The PDK used here is IHP SG13G2 with a modified .lib file: the timing, capacitance and power values were changed, while the .lef, .gds and wire RC files are unchanged. All results below are for the modified .lib, and differ from what the original PDK gives.

===== src/rtl/alu_multicycle.sv =====
// rtl/alu_multicycle.sv - execute-stage ALU with iterative MULT (and DIV when ALU_DIV_EN is defined)
module alu_multicycle #(
    parameter int WIDTH = 32,
    parameter int CMD_W = 4
) (
    input  logic             clk,
    input  logic             rst,
    input  logic             in_valid,
    output logic             in_ready,
    input  logic [CMD_W-1:0] exe_cmd,
    input  logic [WIDTH-1:0] val1,
    input  logic [WIDTH-1:0] val2,
    output logic             out_valid,
    input  logic             out_ready,
    output logic [WIDTH-1:0] alu_out,
    output logic             zero,
    output logic             ovf,
    output logic             busy
);
    localparam int SHW = $clog2(WIDTH);

    localparam logic [CMD_W-1:0] CMD_ADD  = CMD_W'(0);
    localparam logic [CMD_W-1:0] CMD_SUB  = CMD_W'(1);
    localparam logic [CMD_W-1:0] CMD_AND  = CMD_W'(2);
    localparam logic [CMD_W-1:0] CMD_OR   = CMD_W'(3);
    localparam logic [CMD_W-1:0] CMD_NOR  = CMD_W'(4);
    localparam logic [CMD_W-1:0] CMD_XOR  = CMD_W'(5);
    localparam logic [CMD_W-1:0] CMD_SLL  = CMD_W'(6);
    localparam logic [CMD_W-1:0] CMD_SRL  = CMD_W'(7);
    localparam logic [CMD_W-1:0] CMD_SRA  = CMD_W'(8);
    localparam logic [CMD_W-1:0] CMD_MULT = CMD_W'(9);
    localparam logic [CMD_W-1:0] CMD_MFHI = CMD_W'(10);
    localparam logic [CMD_W-1:0] CMD_MFLO = CMD_W'(11);
`ifdef ALU_DIV_EN
    localparam logic [CMD_W-1:0] CMD_DIV  = CMD_W'(12);
`endif

    typedef enum logic [1:0] {
        S_IDLE,
        S_MUL
`ifdef ALU_DIV_EN
        ,
        S_DIV
`endif
    } state_t;

    state_t state_q, state_d;

    logic [WIDTH-1:0] hi, lo;
    logic [WIDTH-1:0] p_hi, p_lo, opb;
    logic [SHW-1:0]   cnt;

    logic [WIDTH-1:0] sum, diff, sc_res;
    logic             sc_ovf;
    logic [SHW-1:0]   shamt;
    logic             accept, is_mult, is_div, last;

    assign sum     = val1 + val2;
    assign diff    = val1 - val2;
    assign shamt   = val2[SHW-1:0];
    assign accept  = in_valid & in_ready;
    assign is_mult = (exe_cmd == CMD_MULT);
`ifdef ALU_DIV_EN
    assign is_div  = (exe_cmd == CMD_DIV);
`else
    assign is_div  = 1'b0;
`endif
    assign last     = (cnt == SHW'(WIDTH - 1));
    assign in_ready = (state_q == S_IDLE) & (~out_valid | out_ready);
    assign busy     = (state_q != S_IDLE);

    always_comb begin
        sc_res = '0;
        sc_ovf = 1'b0;
        case (exe_cmd)
            CMD_ADD: begin
                sc_res = sum;
                sc_ovf = (val1[WIDTH-1] == val2[WIDTH-1]) && (sum[WIDTH-1] != val1[WIDTH-1]);
            end
            CMD_SUB: begin
                sc_res = diff;
                sc_ovf = (val1[WIDTH-1] != val2[WIDTH-1]) && (diff[WIDTH-1] != val1[WIDTH-1]);
            end
            CMD_AND:  sc_res = val1 & val2;
            CMD_OR:   sc_res = val1 | val2;
            CMD_NOR:  sc_res = ~(val1 | val2);
            CMD_XOR:  sc_res = val1 ^ val2;
            CMD_SLL:  sc_res = val1 << shamt;
            CMD_SRL:  sc_res = val1 >> shamt;
            CMD_SRA:  sc_res = $signed(val1) >>> shamt;
            CMD_MFHI: sc_res = hi;
            CMD_MFLO: sc_res = lo;
            default:  sc_res = '0;
        endcase
    end

    // Shift-add step: p_hi accumulates the partial product, p_lo holds the unconsumed multiplier bits.
    logic [WIDTH:0]   mul_sum;
    logic [WIDTH-1:0] mul_next_hi, mul_next_lo;
    assign mul_sum     = {1'b0, p_hi} + (p_lo[0] ? {1'b0, opb} : {(WIDTH+1){1'b0}});
    assign mul_next_hi = mul_sum[WIDTH:1];
    assign mul_next_lo = {mul_sum[0], p_lo[WIDTH-1:1]};

`ifdef ALU_DIV_EN
    // Restoring step: p_hi is the running remainder, p_lo shifts dividend out and quotient in.
    // A zero divisor always subtracts, yielding an all-ones quotient and the dividend as remainder.
    logic [WIDTH:0]   div_shift;
    logic             div_ge;
    logic [WIDTH-1:0] div_next_hi, div_next_lo;
    assign div_shift   = {p_hi, p_lo[WIDTH-1]};
    assign div_ge      = (div_shift >= {1'b0, opb});
    assign div_next_hi = div_ge ? (div_shift[WIDTH-1:0] - opb) : div_shift[WIDTH-1:0];
    assign div_next_lo = {p_lo[WIDTH-2:0], div_ge};
`endif

    always_ff @(posedge clk) begin
        if (rst) state_q <= S_IDLE;
        else     state_q <= state_d;
    end

    always_comb begin
        state_d = state_q;
        case (state_q)
            S_IDLE: begin
                if (accept && is_mult) state_d = S_MUL;
`ifdef ALU_DIV_EN
                if (accept && is_div)  state_d = S_DIV;
`endif
            end
            S_MUL: if (last) state_d = S_IDLE;
`ifdef ALU_DIV_EN
            S_DIV: if (last) state_d = S_IDLE;
`endif
            default: state_d = S_IDLE;
        endcase
    end

    always_ff @(posedge clk) begin
        if (rst) begin
            out_valid <= 1'b0;
            alu_out   <= '0;
            zero      <= 1'b0;
            ovf       <= 1'b0;
            hi        <= '0;
            lo        <= '0;
            p_hi      <= '0;
            p_lo      <= '0;
            opb       <= '0;
            cnt       <= '0;
        end else begin
            if (out_valid && out_ready) out_valid <= 1'b0;
            case (state_q)
                S_IDLE: begin
                    if (accept) begin
                        if (is_mult || is_div) begin
                            p_hi <= '0;
                            p_lo <= val1;
                            opb  <= val2;
                            cnt  <= '0;
                        end else begin
                            alu_out   <= sc_res;
                            zero      <= (sc_res == '0);
                            ovf       <= sc_ovf;
                            out_valid <= 1'b1;
                        end
                    end
                end
                S_MUL: begin
                    p_hi <= mul_next_hi;
                    p_lo <= mul_next_lo;
                    cnt  <= cnt + 1'b1;
                    if (last) begin
                        hi        <= mul_next_hi;
                        lo        <= mul_next_lo;
                        alu_out   <= mul_next_lo;
                        zero      <= (mul_next_lo == '0);
                        ovf       <= 1'b0;
                        out_valid <= 1'b1;
                    end
                end
`ifdef ALU_DIV_EN
                S_DIV: begin
                    p_hi <= div_next_hi;
                    p_lo <= div_next_lo;
                    cnt  <= cnt + 1'b1;
                    if (last) begin
                        hi        <= div_next_hi;
                        lo        <= div_next_lo;
                        alu_out   <= div_next_lo;
                        zero      <= (div_next_lo == '0);
                        ovf       <= 1'b0;
                        out_valid <= 1'b1;
                    end
                end
`endif
                default: ;
            endcase
        end
    end
endmodule


===== config.mk =====
export PLATFORM = ihp-sg13g2
export DESIGN_NAME = alu_multicycle
export DESIGN_NICKNAME = d
export VERILOG_FILES = /design/src/rtl/alu_multicycle.sv
export SDC_FILE = /design/constraint.sdc
export NUM_CORES = 1
export LEC_CHECK = 0
export BUFFER_PORTS_ARGS = -buffer_cell sg13g2_buf_2
export CAP_MARGIN = 25
export CORE_AREA = 35 35 242 348
export DETAILED_ROUTE_END_ITERATION = 10
export DIE_AREA = 0 0 277 383
export LIB_FILES = /design/modified/sg13g2_stdcell_typ_1p20V_25C.lib
export PLACE_DENSITY = 0.78
export SLEW_MARGIN = 20
export SYNTH_ARGS = -nofsm -noshare
export SYNTH_HDL_FRONTEND = slang
export SYNTH_SLANG_ARGS = --single-unit
export TNS_END_PERCENT = 1

===== constraint.sdc =====
create_clock -name clk -period 8.82 [get_ports clk]
set_clock_uncertainty 0.05 [all_clocks]
set_input_delay 1.764 -clock clk [delete_from_list [all_inputs] [get_ports clk]]
set_output_delay 1.764 -clock clk [all_outputs]
set_load 0.01 [all_outputs]

===== ihp-sg13g2_excerpts/config.mk =====
# Some lines of ihp-sg13g2/config.mk
# A value set with ?= is a default, which the design's own settings replace.
export DONT_USE_CELLS += \
sg13g2_lgcp_1 \
sg13g2_sighold \
sg13g2_slgcp_1 \
sg13g2_dfrbp_2
export CORE_MARGIN ?= 17.5
export PLACE_DENSITY ?= 0.65
export MIN_ROUTING_LAYER    ?= Metal2
export MAX_ROUTING_LAYER    ?= Metal5

===== ihp-sg13g2_excerpts/tech.lef =====
# Some lines of ihp-sg13g2/lef/sg13g2_tech.lef
LAYER Metal1
  TYPE ROUTING ;
  DIRECTION HORIZONTAL ;
  PITCH 0.42 ;
  WIDTH 0.16 ;
END Metal1
LAYER Metal2
  TYPE ROUTING ;
  DIRECTION VERTICAL ;
  PITCH 0.48 ;
  WIDTH 0.20 ;
END Metal2
LAYER Metal3
  TYPE ROUTING ;
  DIRECTION HORIZONTAL ;
  PITCH 0.42 ;
  WIDTH 0.20 ;
END Metal3
LAYER Metal4
  TYPE ROUTING ;
  DIRECTION VERTICAL ;
  PITCH 0.48 ;
  WIDTH 0.20 ;
END Metal4
LAYER Metal5
  TYPE ROUTING ;
  DIRECTION HORIZONTAL ;
  PITCH 0.42 ;
  WIDTH 0.20 ;
END Metal5
# Some lines of ihp-sg13g2/lef/sg13g2_stdcell.lef
SITE CoreSite
  CLASS CORE ;
  SIZE 0.48 BY 3.78 ;
END CoreSite

===== ihp-sg13g2_excerpts/setRC.tcl =====
# Some lines of ihp-sg13g2/setRC.tcl
# kohm/um and pF/um, for estimates until the routed wires are extracted.
set_layer_rc -layer Metal2 -resistance 2.53519E-03 -capacitance 1.69121E-04
set_layer_rc -layer Metal3 -resistance 1.54329E-03 -capacitance 1.82832E-04
set_layer_rc -layer Metal4 -resistance 6.31424E-04 -capacitance 1.66454E-04
set_layer_rc -layer Metal5 -resistance 6.84051E-04 -capacitance 8.57431E-05
set_wire_rc -signal -resistance 2.07259E-03 -capacitance 1.73072E-04
set_wire_rc -clock -resistance 2.48603E-03 -capacitance 1.44812E-04

===== ihp-sg13g2_excerpts/modified/cells.lib =====
/* modified .lib: these are not the original PDK's values */
/* An excerpt, not the whole library; the values are the modified ones that the flow read. It holds,
   for a selection of cell families, the type with the most total area after synthesis of the first
   run. Some cells of the worst setup path after synthesis of the first run are included. Delay
   tables are given for some arcs of that path, cut to the rows and columns near its slews and
   loads. Of an arc's conditions, only those that set its delay on the path are kept. Further tables
   are examples, with their first few index points only. Other cells, attributes and tables are
   omitted. */
/* /design/modified/sg13g2_stdcell_typ_1p20V_25C.lib (modified) */
library (sg13g2_stdcell_typ_1p20V_25C) {
  delay_model : table_lookup;
  capacitive_load_unit (1,pf);
  leakage_power_unit : "1pW";
  time_unit : "1ns";
  voltage_unit : "1V";
  input_threshold_pct_fall : 50;
  input_threshold_pct_rise : 50;
  nom_voltage : 1.2;
  output_threshold_pct_fall : 50;
  output_threshold_pct_rise : 50;
  slew_lower_threshold_pct_fall : 20;
  slew_lower_threshold_pct_rise : 20;
  slew_upper_threshold_pct_fall : 80;
  slew_upper_threshold_pct_rise : 80;
  power_lut_template (POWER_7x7ds1) {
    variable_1 : input_transition_time;
    variable_2 : total_output_net_capacitance;
  }
  lu_table_template (TIMING_DELAY_7x7ds1) {
    variable_1 : input_net_transition;
    variable_2 : total_output_net_capacitance;
  }
  power_lut_template (passive_POWER_7x1ds1) {
    variable_1 : input_transition_time;
  }
  cell (sg13g2_a21oi_1) {
    area : 9.072;
    cell_leakage_power : 46.9356;
    pin (Y) {
      direction : "output";
      function : "!((A1*A2)+B1)";
    }
    pin (A1) {
      direction : "input";
      capacitance : 0.00370712;
    }
    pin (A2) {
      direction : "input";
      capacitance : 0.00375087;
    }
    pin (B1) {
      direction : "input";
      capacitance : 0.0035403;
    }
  }
  cell (sg13g2_a221oi_1) {
    area : 14.5152;
    pin (Y) {
      direction : "output";
      function : "!((A1*A2)+(B1*B2)+C1)";
      timing () {
        related_pin : "A1";
        timing_sense : negative_unate;
        timing_type : combinational;
        when : "(A2 * !B1 * !B2 * !C1)";
        cell_fall (TIMING_DELAY_7x7ds1) {
          index_1 ("0.0966, 0.174");
          index_2 ("0.001, 0.0234, 0.039");
          values ( \
            "0.159124, 0.352212, 0.471799", \
            "0.203329, 0.422278, 0.546408" \
          );
        }
      }
    }
    pin (A1) {
      direction : "input";
      capacitance : 0.00364886;
    }
    pin (A2) {
      direction : "input";
      capacitance : 0.00369304;
    }
    pin (B1) {
      direction : "input";
      capacitance : 0.00359717;
    }
    pin (B2) {
      direction : "input";
      capacitance : 0.00371533;
    }
    pin (C1) {
      direction : "input";
      capacitance : 0.00351276;
    }
  }
  cell (sg13g2_and2_1) {
    area : 9.072;
    cell_leakage_power : 93.5748;
    pin (X) {
      direction : "output";
      function : "(A*B)";
    }
    pin (A) {
      direction : "input";
      capacitance : 0.0032799;
    }
    pin (B) {
      direction : "input";
      capacitance : 0.00327159;
    }
  }
  cell (sg13g2_and4_1) {
    area : 14.5152;
    pin (X) {
      direction : "output";
      function : "(A*B*C*D)";
      timing () {
        related_pin : "D";
        timing_sense : positive_unate;
        timing_type : combinational;
        cell_rise (TIMING_DELAY_7x7ds1) {
          index_1 ("0.174, 0.3294, 0.6408");
          index_2 ("0.001, 0.0234, 0.039");
          values ( \
            "0.340546, 0.493084, 0.575238", \
            "0.39767, 0.555114, 0.638711", \
            "0.482995, 0.649207, 0.734927" \
          );
        }
      }
    }
    pin (A) {
      direction : "input";
      capacitance : 0.003057;
    }
    pin (B) {
      direction : "input";
      capacitance : 0.00321957;
    }
    pin (C) {
      direction : "input";
      capacitance : 0.00321364;
    }
    pin (D) {
      direction : "input";
      capacitance : 0.0032239;
    }
  }
  cell (sg13g2_buf_1) {
    area : 7.2576;
    cell_leakage_power : 83.8409;
    pin (X) {
      direction : "output";
      function : "A";
      internal_power () {
        related_pin : "A";
        rise_power (POWER_7x7ds1) {
          index_1 ("0.0186, 0.0966, 0.174");
          index_2 ("0.001, 0.0234");
          values ( \
            "0.00411438, 0.00440958", \
            "0.003919, 0.00416096", \
            "0.00394635, 0.00412385" \
          );
        }
      }
    }
    pin (A) {
      direction : "input";
      capacitance : 0.002535;
    }
  }
  cell (sg13g2_buf_8) {
    area : 23.5872;
    pin (X) {
      direction : "output";
      function : "A";
      timing () {
        related_pin : "A";
        timing_sense : positive_unate;
        timing_type : combinational;
        cell_rise (TIMING_DELAY_7x7ds1) {
          index_1 ("0.0186, 0.0966, 0.174");
          index_2 ("0.001, 0.1872");
          values ( \
            "0.0843643, 0.194354", \
            "0.141455, 0.253219", \
            "0.178597, 0.293327" \
          );
        }
      }
    }
    pin (A) {
      direction : "input";
      capacitance : 0.00959367;
    }
  }
  cell (sg13g2_dfrbpq_1) {
    area : 48.9888;
    cell_leakage_power : 316.52;
    pin (Q) {
      direction : "output";
      function : "IQ";
      timing () {
        related_pin : "CLK";
        timing_sense : non_unate;
        timing_type : rising_edge;
        cell_rise (TIMING_DELAY_7x7ds1) {
          index_1 ("0.0186, 0.0966, 0.174");
          index_2 ("0.001, 0.0234, 0.039");
          values ( \
            "0.243847, 0.345627, 0.4132", \
            "0.302457, 0.405135, 0.472889", \
            "0.342501, 0.44499, 0.512727" \
          );
        }
      }
    }
    pin (CLK) {
      direction : "input";
      capacitance : 0.00279738;
      internal_power () {
        rise_power (passive_POWER_7x1ds1) {
          index_1 ("0.0186, 0.0966, 0.174");
          values ( \
            "0.0101631, 0.00980766, 0.00983195" \
          );
        }
      }
    }
    pin (D) {
      direction : "input";
      capacitance : 0.00143382;
    }
    pin (RESET_B) {
      direction : "input";
      capacitance : 0.00513753;
    }
    ff (IQ,IQN) {
      clear : "RESET_B'";
      clocked_on : "CLK";
      next_state : "D";
    }
  }
  cell (sg13g2_inv_1) {
    area : 5.4432;
    cell_leakage_power : 46.6224;
    pin (Y) {
      direction : "output";
      function : "!(A)";
      timing () {
        related_pin : "A";
        timing_sense : negative_unate;
        timing_type : combinational;
        cell_rise (TIMING_DELAY_7x7ds1) {
          index_1 ("0.0186, 0.0966");
          index_2 ("0.001, 0.0234, 0.039");
          values ( \
            "0.0312583, 0.129043, 0.194768", \
            "0.0605468, 0.193616, 0.26196" \
          );
        }
      }
    }
    pin (A) {
      direction : "input";
      capacitance : 0.00309685;
    }
  }
  cell (sg13g2_mux2_1) {
    area : 18.144;
    pin (X) {
      direction : "output";
      function : "(!S*A0)+(S*A1)";
      timing () {
        related_pin : "S";
        timing_sense : negative_unate;
        timing_type : combinational;
        when : "(A0 * !A1)";
        cell_fall (TIMING_DELAY_7x7ds1) {
          index_1 ("0.174, 0.3294, 0.6408");
          index_2 ("0.001, 0.0234, 0.039");
          values ( \
            "0.291832, 0.391321, 0.446282", \
            "0.337911, 0.437542, 0.492352", \
            "0.40531, 0.504977, 0.559931" \
          );
        }
      }
    }
    pin (A0) {
      direction : "input";
      capacitance : 0.00278055;
    }
    pin (A1) {
      direction : "input";
      capacitance : 0.00288461;
    }
    pin (S) {
      direction : "input";
      capacitance : 0.00505031;
    }
  }
  cell (sg13g2_mux4_1) {
    area : 38.1024;
    cell_leakage_power : 232.488;
    pin (X) {
      direction : "output";
      function : "(A0*(!S0*!S1))+(A1*(S0*!S1))+(A2*(!S0*S1))+(A3*(S0*S1))";
    }
    pin (A0) {
      direction : "input";
      capacitance : 0.0027824;
    }
    pin (A1) {
      direction : "input";
      capacitance : 0.00275974;
    }
    pin (A2) {
      direction : "input";
      capacitance : 0.00278105;
    }
    pin (A3) {
      direction : "input";
      capacitance : 0.00284281;
    }
    pin (S0) {
      direction : "input";
      capacitance : 0.00824878;
    }
    pin (S1) {
      direction : "input";
      capacitance : 0.00501805;
    }
  }
  cell (sg13g2_nand2_1) {
    area : 7.2576;
    cell_leakage_power : 41.4353;
    pin (Y) {
      direction : "output";
      function : "!(A*B)";
      internal_power () {
        related_pin : "B";
        rise_power (POWER_7x7ds1) {
          index_1 ("0.0186, 0.0966, 0.174");
          index_2 ("0.001, 0.0234");
          values ( \
            "0.00149616, 0.00160932", \
            "0.00137915, 0.00150491", \
            "0.00146838, 0.00145761" \
          );
        }
      }
    }
    pin (A) {
      direction : "input";
      capacitance : 0.00305909;
    }
    pin (B) {
      direction : "input";
      capacitance : 0.00315681;
    }
  }
  cell (sg13g2_nand4_1) {
    area : 10.8864;
    pin (Y) {
      direction : "output";
      function : "!(A*B*C*D)";
      timing () {
        related_pin : "D";
        timing_sense : negative_unate;
        timing_type : combinational;
        cell_fall (TIMING_DELAY_7x7ds1) {
          index_1 ("0.0186, 0.0966, 0.174, 0.3294, 0.6408");
          index_2 ("0.001, 0.0234");
          values ( \
            "0.121116, 0.380899", \
            "0.158839, 0.423378", \
            "0.18469, 0.457617", \
            "0.222635, 0.516862", \
            "0.273946, 0.61667" \
          );
        }
      }
    }
    pin (A) {
      direction : "input";
      capacitance : 0.00304329;
    }
    pin (B) {
      direction : "input";
      capacitance : 0.00319096;
    }
    pin (C) {
      direction : "input";
      capacitance : 0.00321081;
    }
    pin (D) {
      direction : "input";
      capacitance : 0.0031793;
    }
  }
  cell (sg13g2_nor2_1) {
    area : 7.2576;
    cell_leakage_power : 59.7049;
    pin (Y) {
      direction : "output";
      function : "!(A+B)";
    }
    pin (A) {
      direction : "input";
      capacitance : 0.00346638;
    }
    pin (B) {
      direction : "input";
      capacitance : 0.00332773;
    }
  }
  cell (sg13g2_nor2b_1) {
    area : 9.072;
    pin (Y) {
      direction : "output";
      function : "!(A+!B_N)";
      timing () {
        related_pin : "B_N";
        timing_sense : positive_unate;
        timing_type : combinational;
        cell_rise (TIMING_DELAY_7x7ds1) {
          index_1 ("0.0186, 0.0966, 0.174");
          index_2 ("0.001, 0.0234, 0.039");
          values ( \
            "0.107117, 0.302767, 0.436561", \
            "0.157089, 0.353108, 0.487313", \
            "0.189214, 0.385502, 0.519658" \
          );
        }
      }
    }
    pin (A) {
      direction : "input";
      capacitance : 0.00333277;
    }
    pin (B_N) {
      direction : "input";
      capacitance : 0.00258316;
    }
  }
  cell (sg13g2_o21ai_1) {
    area : 9.072;
    cell_leakage_power : 55.7216;
    pin (Y) {
      direction : "output";
      function : "!((A1+A2)*B1)";
      timing () {
        related_pin : "A2";
        timing_sense : negative_unate;
        timing_type : combinational;
        cell_fall (TIMING_DELAY_7x7ds1) {
          index_1 ("0.0186, 0.0966");
          index_2 ("0.001, 0.0234");
          values ( \
            "0.075499, 0.256652", \
            "0.120126, 0.323983" \
          );
        }
      }
    }
    pin (A1) {
      direction : "input";
      capacitance : 0.00465274;
    }
    pin (A2) {
      direction : "input";
      capacitance : 0.00461003;
    }
    pin (B1) {
      direction : "input";
      capacitance : 0.00442929;
    }
  }
  cell (sg13g2_or2_1) {
    area : 9.072;
    cell_leakage_power : 59.7454;
    pin (X) {
      direction : "output";
      function : "(A+B)";
    }
    pin (A) {
      direction : "input";
      capacitance : 0.00261688;
    }
    pin (B) {
      direction : "input";
      capacitance : 0.00243495;
    }
  }
  cell (sg13g2_or4_1) {
    area : 14.5152;
    pin (X) {
      direction : "output";
      function : "(A+B+C+D)";
      timing () {
        related_pin : "B";
        timing_sense : positive_unate;
        timing_type : combinational;
        cell_fall (TIMING_DELAY_7x7ds1) {
          index_1 ("0.0966, 0.174");
          index_2 ("0.001, 0.0234");
          values ( \
            "0.411545, 0.583983", \
            "0.450761, 0.624407" \
          );
        }
      }
    }
    pin (A) {
      direction : "input";
      capacitance : 0.00274312;
    }
    pin (B) {
      direction : "input";
      capacitance : 0.00264698;
    }
    pin (C) {
      direction : "input";
      capacitance : 0.00261225;
    }
    pin (D) {
      direction : "input";
      capacitance : 0.00252523;
    }
  }
  cell (sg13g2_tiehi) {
    area : 7.2576;
    cell_leakage_power : 25.5491;
    pin (L_HI) {
      direction : "output";
      function : "1";
    }
  }
  cell (sg13g2_xnor2_1) {
    area : 14.5152;
    cell_leakage_power : 95.4358;
    pin (Y) {
      direction : "output";
      function : "!(A^B)";
      timing () {
        related_pin : "A";
        timing_sense : non_unate;
        timing_type : combinational;
        cell_rise (TIMING_DELAY_7x7ds1) {
          index_1 ("0.0186, 0.0966, 0.174");
          index_2 ("0.001, 0.0234");
          values ( \
            "0.0761545, 0.260981", \
            "0.114713, 0.306016", \
            "0.138666, 0.344914" \
          );
        }
      }
    }
    pin (A) {
      direction : "input";
      capacitance : 0.00584666;
    }
    pin (B) {
      direction : "input";
      capacitance : 0.00529184;
    }
  }
}

(results with the modified .lib)
==> Use of the excerpt's cells after synthesis of the first run <==
{ "synth_cells_by_type": {"columns": ["cell_type", "n", "total_area_um2"], "rows": [
  ["dfrbpq_1", 201, 9846.7],
  ["nand2_1", 433, 3142.5],
  ["buf_1", 390, 2830.5],
  ["o21ai_1", 296, 2685.3],
  ["a21oi_1", 279, 2531.1],
  ["mux4_1", 60, 2286.1],
  ["nor2_1", 296, 2148.2],
  ["mux2_1", 83, 1506.0],
  ["xnor2_1", 77, 1117.7],
  ["a221oi_1", 68, 987.0],
  ["nor2b_1", 71, 644.1],
  ["nand4_1", 55, 598.8],
  ["and2_1", 61, 553.4],
  ["inv_1", 82, 446.3],
  ["or2_1", 32, 290.3],
  ["or4_1", 7, 101.6],
  ["buf_8", 4, 94.3],
  ["and4_1", 5, 72.6],
  ["tiehi", 1, 7.3],
  ["types not in the excerpt (16)", 589, 6239.3],
  ["all cells", 3090, 38129.2]
]} }

==> Slew, load and delay along the worst setup path after synthesis of the first run <==
Ideal clock, no wire load.
{ "synth_path_start": {"path_type": "in2reg", "port_arrival_ns": 1.7640} }
{ "synth_path_arcs": {"columns": ["cell_type", "pins", "edges", "input_transition_ns", "fanout", "load_cap_pF", "arc_delay_ns"], "rows": [
  ["buf_8", "A->X", "rise->rise", 0.0000, 4, 0.0282, 0.0868],
  ["nor2b_1", "B_N->Y", "rise->rise", 0.0403, 4, 0.0136, 0.2307],
  ["a221oi_1", "C1->Y", "rise->fall", 0.1933, 1, 0.0029, 0.1354],
  ["buf_2", "A->X", "fall->fall", 0.1377, 4, 0.0163, 0.1983],
  ["o21ai_1", "A1->Y", "fall->rise", 0.0629, 1, 0.0030, 0.1864],
  ["buf_2", "A->X", "rise->rise", 0.1400, 5, 0.0178, 0.2015],
  ["a21o_1", "A2->X", "rise->rise", 0.0780, 3, 0.0102, 0.2530],
  ["a221oi_1", "A1->Y", "rise->fall", 0.1030, 1, 0.0029, 0.1792],
  ["buf_2", "A->X", "fall->fall", 0.1649, 5, 0.0194, 0.2180],
  ["a221oi_1", "B2->Y", "fall->rise", 0.0709, 1, 0.0030, 0.2630],
  ["buf_2", "A->X", "rise->rise", 0.2025, 4, 0.0165, 0.2251],
  ["o21ai_1", "A2->Y", "rise->fall", 0.0782, 1, 0.0037, 0.1335],
  ["a21oi_1", "A2->Y", "fall->rise", 0.1567, 5, 0.0213, 0.4143],
  ["mux2_1", "S->X", "rise->fall", 0.3761, 1, 0.0036, 0.3597],
  ["a221oi_1", "A2->Y", "fall->rise", 0.0584, 2, 0.0082, 0.3605],
  ["and4_1", "D->X", "rise->rise", 0.3270, 1, 0.0033, 0.4130],
  ["nand4_1", "D->Y", "rise->fall", 0.0848, 1, 0.0026, 0.1721],
  ["or4_1", "B->X", "fall->fall", 0.1588, 1, 0.0031, 0.4595],
  ["nor4_1", "D->Y", "fall->rise", 0.0858, 1, 0.0033, 0.1791],
  ["nand4_1", "D->Y", "rise->fall", 0.2035, 1, 0.0044, 0.2333],
  ["o21ai_1", "A2->Y", "fall->rise", 0.1765, 1, 0.0014, 0.2158]
]} }
{ "synth_path_end": {"arrival_time_ns": 6.8822, "required_time_ns": 8.5243, "path_slack_ns": 1.6421} }

(results with the modified .lib)
==> flow_summary_export.csv, run 1 <==
group,metric,value,unit
route,wl,113000,µm
global_route,grt_overflow,0,
final_layout,nFillCells,3478,
cts,ctsLongestPathBuffers,3,
route,via_per_inst,7.40,
placement,dpl.hpwl,94500,µm
final_layout,synthToLayoutAreaGrowth,8.43,%
die,rows,82,
placement,gp_congestion,0.692,
global_route,grt_pass1_wl,166000,µm
run,maxCapViolCount,0,
logic_synthesis,synth.cell_area,38100,µm²
status,status,"complete, no violations",
global_route,grtUsagemetal3,19.6,%
sta,hold_viol,0,
logic_synthesis,synth_cells,3090,
final_layout,nets,3425,
sta,rsz0062_at_grt,"false",
die,die-area,106000,µm²
cts,h-tree-depth,2,
placement,dp_slack,0.0752,ns
sta,worst_pin_slew,1.16,ns
sta,min_period,8.51,ns
worst_setup_path,crit_path_max_fanout,8,
logic_synthesis,synth_ff_type,"dfrbpq_1",
worst_setup_path,path_class,"primary input to flop",
sta,setup-violations-final,0,
power,ir_worst_vdd,1.14,mV
global_route,grt_max_degree,9,
logic_synthesis,ys_ff_latch,201,
cts,insertion_delay,0.43,ns
final_layout,seqCellArea,9850,µm²
die,start_util,59.5,%
worst_setup_path,required,8.94,ns
sta,fin_crit_sh,96.4,%
worst_setup_path,r2r_slack,1.50,ns
worst_setup_path,end_kind,"flop",
route,antenna_left,0,
die,die_y,383,µm
logic_synthesis,synth_top_area_share,25.8,%
route,drt_iter0_drc,2554,
logic_synthesis,synth_cell_types,35,
sta,maxSlewViolCount,0,
logic_synthesis,synthTopCellsByArea,"dfrbpq_1, nand2_1, buf_1, o21ai_1, a21oi_1",
die,coreArea,64100,µm²
logic_synthesis,synth_warnings,1,
global_route,grt.total_usage,13.4,%
die,die_w,277,µm
cts,cts_hold_buf,0,
logic_synthesis,syn_avg_cell_area,12.3,µm²
global_route,antenna_found_initial,0,
sta,max_freq,118,MHz
min_path,hold_class,"flop to flop",
logic_synthesis,synth_most_common_cell,"nand2_1",
logic_synthesis,synth_commonest_cells,"nand2_1, buf_1, nor2_1, o21ai_1, a21oi_1",
global_route,gr-max-usage-layer,"Metal2",
cts,path_clk_slew,0.04,ns
final_layout,multi_input_area,24500,µm²
route,wl_per_cell,33.8,µm
logic_synthesis,ys_seq_area_share,25.8,%
sta,worst_slack,0.315,ns
logic_synthesis,synth_area_leader_cell,"dfrbpq_1",
final_layout,antenna_cells,0,
global_route,metal2_usage,32.5,%
worst_setup_path,cp-start-kind,"primary input",
route,vias,24800,
route,drc,0,
power,powerDensity,56.2,nW/µm²
sta,hold_ws,0.477,ns
final_layout,drive_gt1_share,4.53,%
power,total_leakage_power,779,nW
worst_setup_path,cp.arrival,8.63,ns
cts,cts_tree,"done",
die,ios,109,
cts,clock-sinks,201,
placement,portBuffers,108,
sta,relSlewSlack,53.8,%
global_route,grt_pass1_vias,22400,
route,firstDrtPassIters,5,
die,nWellTaps,0,
cts,cts_buffers,31,
sta,fin_tns_setup,0,ns
cts,cts-root-buf,"buf_16",
global_route,gr-usage-metal4,3.02,%
sta,drv_fanout,0,
## worst max-delay path, cell delays in order
cell,delay (ns)
buf_2,0.18
buf_1,0.29
buf_1,0.45
buf_1,0.50
buf_1,0.55
mux4_1,0.54
mux2_1,0.23
or2_1,0.24
nand3_1,0.15
a22oi_1,0.32
or2_1,0.33
a21oi_1,0.17
o21ai_1,0.24
nor4_1,0.33
nand3_1,0.31
nor4_1,0.30
nand4_1,0.25
or4_1,0.60
nor4_1,0.34
nand4_1,0.30
o21ai_1,0.25
## final cells by class
type | count | area share (%)
timing repair buffer | 459 | 8.56
multi-input combinational | 2377 | 59.3
inverter | 82 | 1.08
sequential | 201 | 23.8
clock buffer | 35 | 3.75
tie | 201 | 3.53
## kinds of logic after synthesis
| logic type | synth area share, % |
|---|---|
| buf+inv | 9.89 |
| flops | 25.8 |
| other cells | 0.0190 |
| mux | 9.95 |
| xor+xnor | 4.26 |
| compound gates | 21.9 |
| simple gates | 28.1 |
## report_power, final
part	switching [mW]	internal, mW
registers	0.0108	1.15
clock network	0.296	0.403
logic	0.336	0.126
## path summary, 6_finish.rpt
check / startpoint / to / depth (start not counted)
max: val2[0] / zero / 21
max reg2reg: p_lo[0] / p_hi[30] / 18
min reg2reg: alu_out[17] / alu_out[17] / 2
min: alu_out[17] / alu_out[17] / 2
## stage by stage
| step | area [µm²] | cells | utilization [%] | total power [mW] |
|---|---|---|---|---|
| after floorplan | 39600 | 3290 | - | 1.48 |
| after global placement | 39800 | 3319 | 62.1 | 1.61 |
| after detailed placement | 39800 | 3319 | 62.1 | 1.62 |
| after CTS | 41300 | 3354 | 64.5 | 2.30 |
| after global routing | 41400 | 3355 | 64.5 | 2.38 |
| final | 41400 | 3355 | 64.5 | 2.32 |
## what timing repair did
item	4_1_cts	5_1_grt
setup endpoints to repair	0	1
setup buffers	0	1
gates resized for setup	0	1
## cell usage in the layout (no fill, tap or decap), types with 35 or more instances in the layout
| master | n |
|---|---|
| nand3_1 | 101 |
| a22oi_1 | 156 |
| buf_2 | 115 |
| nor2_1 | 296 |
| nand2b_1 | 51 |
| nor2b_1 | 71 |
| a21oi_1 | 279 |
| nor3_1 | 103 |
| inv_1 | 82 |
| nand2_1 | 433 |
| mux4_1 | 60 |
| a221oi_1 | 68 |
| dfrbpq_1 | 201 |
| xnor2_1 | 77 |
| xor2_1 | 35 |
| and2_1 | 61 |
| mux2_1 | 83 |
| buf_1 | 345 |
| tiehi | 201 |
| o21ai_1 | 296 |
| nand4_1 | 55 |
## flip-flops by register name (all words and copies together), names as in the netlist
| signal | flops |
|---|---|
| p_hi | 32 |
| out_valid | 1 |
| cnt | 5 |
| zero | 1 |
| lo | 32 |
| p_lo | 32 |
| alu_out | 32 |
| state_q | 1 |
| ovf | 1 |
| opb | 32 |
| hi | 32 |
## layer usage
metal / up-vias / wire, µm / share of wire (%)
Metal1: 11300 / - / -
Metal4: 63 / 17200 / 15
Metal5: - / 504 / 0.44
Metal3: 2119 / 47100 / 42
Metal2: 11400 / 48500 / 43
No activity file was read; power rests on OpenSTA's default activity.
==> run 2, diff against run 1 <==
--- a/config.mk
+++ b/config.mk
@@ -5,7 +5,7 @@
 export SDC_FILE = /design/constraint.sdc
 export NUM_CORES = 1
 export LEC_CHECK = 0
-export BUFFER_PORTS_ARGS = -buffer_cell sg13g2_buf_2
+export BUFFER_PORTS_ARGS = -buffer_cell sg13g2_buf_1
 export CAP_MARGIN = 25
 export CORE_AREA = 35 35 242 348
 export DETAILED_ROUTE_END_ITERATION = 10
==> constraint.sdc (replaced) <==
create_clock -name clk -period 8.82 [get_ports clk]
set_clock_uncertainty 0.05 [all_clocks]
set_input_delay 1.764 -clock clk [delete_from_list [all_inputs] [get_ports clk]]
set_output_delay 1.764 -clock clk [all_outputs]
set_load 0.005 [all_outputs]
(results with the modified .lib)
==> run 2 against run 1 <==
Compared with the run above:
- maximum frequency shrank 0.94%
- largest power group unchanged
- combinational power shrank 0.9%
- sequential power is essentially flat
- clock-buffer cell count is the same
- critical path type unchanged
==> flow_summary_export.csv, run 2 (synthesis results as in run 1) <==
group,metric,value,unit
status,status,"complete, no violations",
power,ir_worst_vdd,1.43,mV
worst_setup_path,reg2reg_to,"p_hi[30]",
run,maxCapViolCount,0,
cts,cts_buffers,31,
cts,h-tree-depth,2,
cts,cts-root-buf,"buf_16",
power,clock_power_share,30.2,%
final_layout,nets,3439,
final_layout,design_area,41300,µm²
route,via_per_inst,7.45,
worst_setup_path,crit_buf_inv,3,
route,drt_iter0_drc,2674,
final_layout,layout_common_cells,"buf_1, nand2_1, nor2_1, o21ai_1, a21oi_1",
cts,insertion_delay,0.43,ns
power,switching_share,27.7,%
power,switchingPower,0.642,mW
placement,gp_congestion,0.705,
worst_setup_path,crit_start,"val1[2]",
worst_setup_path,critPathSlowestCell,"a221oi_1",
sta,setup-violations-final,0,
global_route,grt.total_usage,13.6,%
power,p_int,1.68,mW
die,coreArea,64100,µm²
route,antenna_left,0,
global_route,grt_pass1_vias,22800,
route,wl_per_cell,33.8,µm
cts,cts_hold_buf,0,
global_route,grt_pass1_wl,168000,µm
final_layout,antenna_cells,0,
cts,cts_resized,0,
sta,hold_viol,0,
min_path,hold_class,"flop to flop",
worst_setup_path,cp.arrival,8.69,ns
power,fin_total_pwr,2.32,mW
power,p_seq_share,50.1,%
worst_setup_path,path_class,"primary input to flop",
route,wl,114000,µm
die,nWellTaps,0,
worst_setup_path,r2r_slack,1.97,ns
placement,place_area,39700,µm²
worst_setup_path,required,8.92,ns
sta,maxSlewViolCount,0,
die,die_w,277,µm
worst_setup_path,max_stage_delay,0.77,ns
placement,dpl.hpwl,95200,µm
sta,drv_fanout,0,
final_layout,final_common_cell,"buf_1",
die,die-area,106000,µm²
power,comb_power_share,19.8,%
route,vias,25100,
final_layout,synthToLayoutAreaGrowth,8.18,%
sta,fin_tns_setup,0,ns
sta,relSlewSlack,58.2,%
sta,hold_ws,0.477,ns
worst_setup_path,cp-start-kind,"primary input",
worst_setup_path,cp-endpoint,"zero",
worst_setup_path,path_depth,18,
placement,dp_cells,3334,
worst_setup_path,crit_path_max_fanout,5,
route,drc,0,
cts,path_clk_slew,0.04,ns
worst_setup_path,crit_family,"compound AO/OA/AOI/OAI gates",
global_route,antenna_found_initial,0,
sta,max_freq,116,MHz
route,firstDrtPassIters,5,
die,start_util,59.5,%
worst_setup_path,reg2reg_from,"p_hi[0]",
cts,ctsLongestPathBuffers,3,
worst_setup_path,crit_chain,"buf_1, inv_1, a221oi_1, o21ai_1, a21o_1, a221oi_1, a221oi_1, buf_1, o21ai_1, a221oi_1, a221oi_1, and2_1, o21ai_1, nor4_1, o21ai_1, nor4_1, nand4_1, o21ai_1",
cts,cts_tree,"done",
global_route,grt_overflow,0,
die,ios,109,
cts,clock-sinks,201,
worst_setup_path,rr_worst_depth,16,
sta,worst_pin_slew,1.05,ns
power,powerDensity,56.2,nW/µm²
worst_setup_path,end_kind,"flop",
sta,rsz0062_at_grt,"false",
cts,cts_setup_buffers,0,
sta,fin_crit_sh,97.4,%
final_layout,drive_gt1_share,1.31,%
die,rows,82,
die,die_y,383,µm
placement,portBuffers,108,
sta,min_period,8.59,ns
final_layout,fin_cells,3369,
power,total_leakage_power,772,nW
global_route,grt_max_degree,9,
run 2: cell types whose count changed in the layout (fill, tap and decap cells not counted), sizes merged:
cell / change
buf: +14
run 2: layout make-up:
type,instances,area (µm²)
multi-input combinational,2377,24500
fill,3508,22900
sequential,201,9850
timing repair buffer,473,3440
clock buffer,35,1550
tie,201,1460
inverter,82,446
run 2: how the worst min path moves through the flow:
| stage | startpoint | endpoint | slack (ns) | cells after the start |
|---|---|---|---|---|
| floorplan | hi[3] | hi[3] | 0.43 | 2 |
| global placement | lo[24] | lo[24] | 0.45 | 2 |
| detailed placement | alu_out[17] | alu_out[17] | 0.45 | 2 |
| CTS | lo[11] | lo[11] | 0.48 | 2 |
| global route | lo[10] | lo[10] | 0.51 | 2 |
| finish | lo[11] | lo[11] | 0.48 | 2 |
run 2: routing by layer:
metal | wire length [µm] | global-route usage [%] | share of wire, %
Metal3 | 47300 | 19.8 | 41
Metal4 | 18400 | 3.64 | 16
Metal2 | 47600 | 32.4 | 42
Metal5 | 709 | 0.0971 | 0.62
run 2: power groups by stage:
stage | logic, mW | registers [mW] | clock network, mW
finish | 0.458 | 1.16 | 0.699
global route | 0.489 | 1.16 | 0.727
CTS | 0.439 | 1.16 | 0.697
detailed placement | 0.436 | 1.18 | 0
global placement | 0.427 | 1.17 | 0
floorplan | 0.305 | 1.17 | 0
run 2: worst min-delay path, stage by stage (launching register included):
cell	delay, ns
dfrbpq_1	0.28
nand2_1	0.07
a21oi_1	0.11
run 2: through the flow:
step | setup WS [ns] | util (%)
2_1_floorplan | 1.64 | -
3_3_place_gp | 0.245 | 61.9
3_5_place_dp | 0.192 | 61.9
4_1_cts | 0.614 | 64.3
5_1_grt | 0.0125 | 64.3
6_report | 0.234 | 64.3
==> run 3, diff against run 2 <==
--- a/config.mk
+++ b/config.mk
@@ -5,13 +5,13 @@
 export SDC_FILE = /design/constraint.sdc
 export NUM_CORES = 1
 export LEC_CHECK = 0
-export BUFFER_PORTS_ARGS = -buffer_cell sg13g2_buf_1
 export CAP_MARGIN = 25
 export CORE_AREA = 35 35 242 348
 export DETAILED_ROUTE_END_ITERATION = 10
 export DIE_AREA = 0 0 277 383
+export DONT_BUFFER_PORTS = 1
 export LIB_FILES = /design/modified/sg13g2_stdcell_typ_1p20V_25C.lib
-export PLACE_DENSITY = 0.78
+export PLACE_DENSITY = 0.76
 export SLEW_MARGIN = 20
 export SYNTH_ARGS = -nofsm -noshare
 export SYNTH_HDL_FRONTEND = slang
(results with the modified .lib)
==> run 3 against run 2 <==
Compared with the run above:
- non-clock buffer count down 298
- core utilization down 3.4 points
- sequential share of layout area up 1.3 points
==> flow_summary_export.csv, run 3 (synthesis results as in run 1) <==
group,metric,value,unit
min_path,hold_class,"flop to flop",
final_layout,layout_common_cells,"nand2_1, nor2_1, o21ai_1",
run,maxCapViolCount,0,
route,dr_wl_metal3,45700,µm
sta,drv_fanout,0,
sta,worst_pin_slew,1.33,ns
power,ir_worst_vdd,2.10,mV
worst_setup_path,required,8.93,ns
cts,clock-sinks,201,
die,rows,82,
route,firstDrtPassIters,5,
sta,setup-violations-final,0,
sta,min_period,8.45,ns
global_route,grt_overflow,0,
sta,hold_viol,0,
cts,h-tree-depth,2,
route,vias,23400,
power,powerDensity,56.7,nW/µm²
cts,insertion_delay,0.42,ns
global_route,antenna_found_initial,0,
worst_setup_path,end_kind,"flop",
worst_setup_path,crit_path_max_fanout,76,
route,wl,110000,µm
die,nWellTaps,0,
route,wl_metal2,47800,µm
worst_setup_path,cp.arrival,8.56,ns
worst_setup_path,crit_chain,"nand2b_1, a221oi_1, o21ai_1, a21o_1, a221oi_1, a221oi_1, o21ai_1, a21oi_1, mux2_1, a221oi_1, and4_1, nand4_1, or4_1, nor4_1, nand4_1, o21ai_1",
sta,max_freq,118,MHz
final_layout,final_common_cell,"nand2_1",
cts,cts-root-buf,"buf_16",
sta,worst_slack,0.373,ns
global_route,grt_pass1_wl,160000,µm
route,dr_wl_metal4,15700,µm
die,start_util,59.5,%
worst_setup_path,cp-start-kind,"primary input",
placement,portBuffers,0,
cts,path_clk_slew,0.04,ns
route,antenna_left,0,
worst_setup_path,path_class,"primary input to flop",
worst_setup_path,crit_family,"compound AO/OA/AOI/OAI gates",
final_layout,utilization,61.0,%
final_layout,nets,3141,
worst_setup_path,critPathSlowestCell,"o21ai_1",
final_layout,antenna_cells,0,
route,wl_per_cell,35.7,µm
die,die-area,106000,µm²
die,ios,109,
cts,cts_buffers,31,
sta,maxSlewViolCount,0,
sta,rsz0062_at_grt,"false",
route,drc,0,
sta,fin_crit_sh,95.8,%
global_route,grt_max_degree,170,
power,total_leakage_power,818,nW
status,status,"complete, no violations",
die,coreArea,64100,µm²
global_route,grt_pass1_vias,21000,
route,drt_iter0_drc,2703,
cts,cts_tree,"done",
placement,dpl.hpwl,87500,µm
route,via_per_inst,7.64,
die,die_y,383,µm
worst_setup_path,crit_top_cell,"a221oi_1",
sta,relSlewSlack,47.1,%
cts,ctsLongestPathBuffers,3,
final_layout,nFillCells,3568,
placement,gp_congestion,0.632,
worst_setup_path,max_stage_delay,0.62,ns
final_layout,drive_gt1_share,1.37,%
placement,dp_slack,-0.176,ns
global_route,grt.total_usage,13.0,%
final_layout,synthToLayoutAreaGrowth,2.50,%
worst_setup_path,crit_buf_inv,0,
die,die_w,277,µm
-- run 3: changes by cell type in the layout (fill, tap and decap cells not counted) --
cell   previous run  this run
buf_1           467       171
buf_2             7         5
-- run 3: worst paths after layout --
path | start | to | slack [ns] | cells after the start
setup / recovery | val2[1] | zero | 0.37 | 16
hold / removal | lo[21] | lo[21] | 0.47 | 2
setup reg to reg | p_lo[0] | p_hi[31] | 1.77 | 17
hold reg to reg | lo[21] | lo[21] | 0.47 | 2
-- run 3: metal layers --
layer,vias to the layer above,global-route usage [%],share of wire [%]
Metal3,1826,19.1,42
Metal2,10900,31.6,44
Metal5,-,0,0.51
Metal1,10700,-,-
Metal4,71,2.77,14
-- run 3: stage by stage --
stage               area, µm²  cells  hold slack (ns)  setup TNS (ns)  total power, mW
CTS                     39100   3068            0.482               0             2.20
global route            39100   3071            0.508               0             2.28
detailed placement      37500   3033            0.465          -0.293             1.52
finish                  39100   3071            0.469               0             2.22
floorplan               39600   3290            0.433               0             1.48
global placement        37500   3033            0.456               0             1.51
-- run 3: area by class of cell --
type,instances,area (µm²),share of cell area [%]
clock buffer,35,1550,3.97
sequential,201,9850,25.2
inverter,82,446,1.14
multi-input combinational,2377,24500,62.7
timing repair buffer,175,1280,3.27
tie,201,1460,3.73
-- run 3: worst reg2reg max path: stages, from the launching register on --
cell and delay (ns):
dfrbpq_1 0.39, buf_1 0.37, and2_1 0.35, xnor2_1 0.19, nor4_1 0.32, nand4_1 0.28, o21ai_1 0.80, a221oi_1 0.74
a21oi_1 0.37, or3_1 0.50, a221oi_1 0.36, nor4_1 0.48, nand3_1 0.24, nand3_1 0.18, o21ai_1 0.19, a221oi_1 0.47
o21ai_1 0.29, a21oi_1 0.25
-- run 3: power by group --
group,internal [mW],switching [mW],total (mW)
clock network,0.403,0.297,0.700
logic,0.106,0.243,0.350
registers,1.15,0.0153,1.17
-- run 3: what timing repair did --
item                                    CTS  global route
endpoints found under the hold margin     0             0
hold buffers                              0             0
resized for setup                         0             0
setup buffers                             0             3
endpoints found under the setup margin    0             4
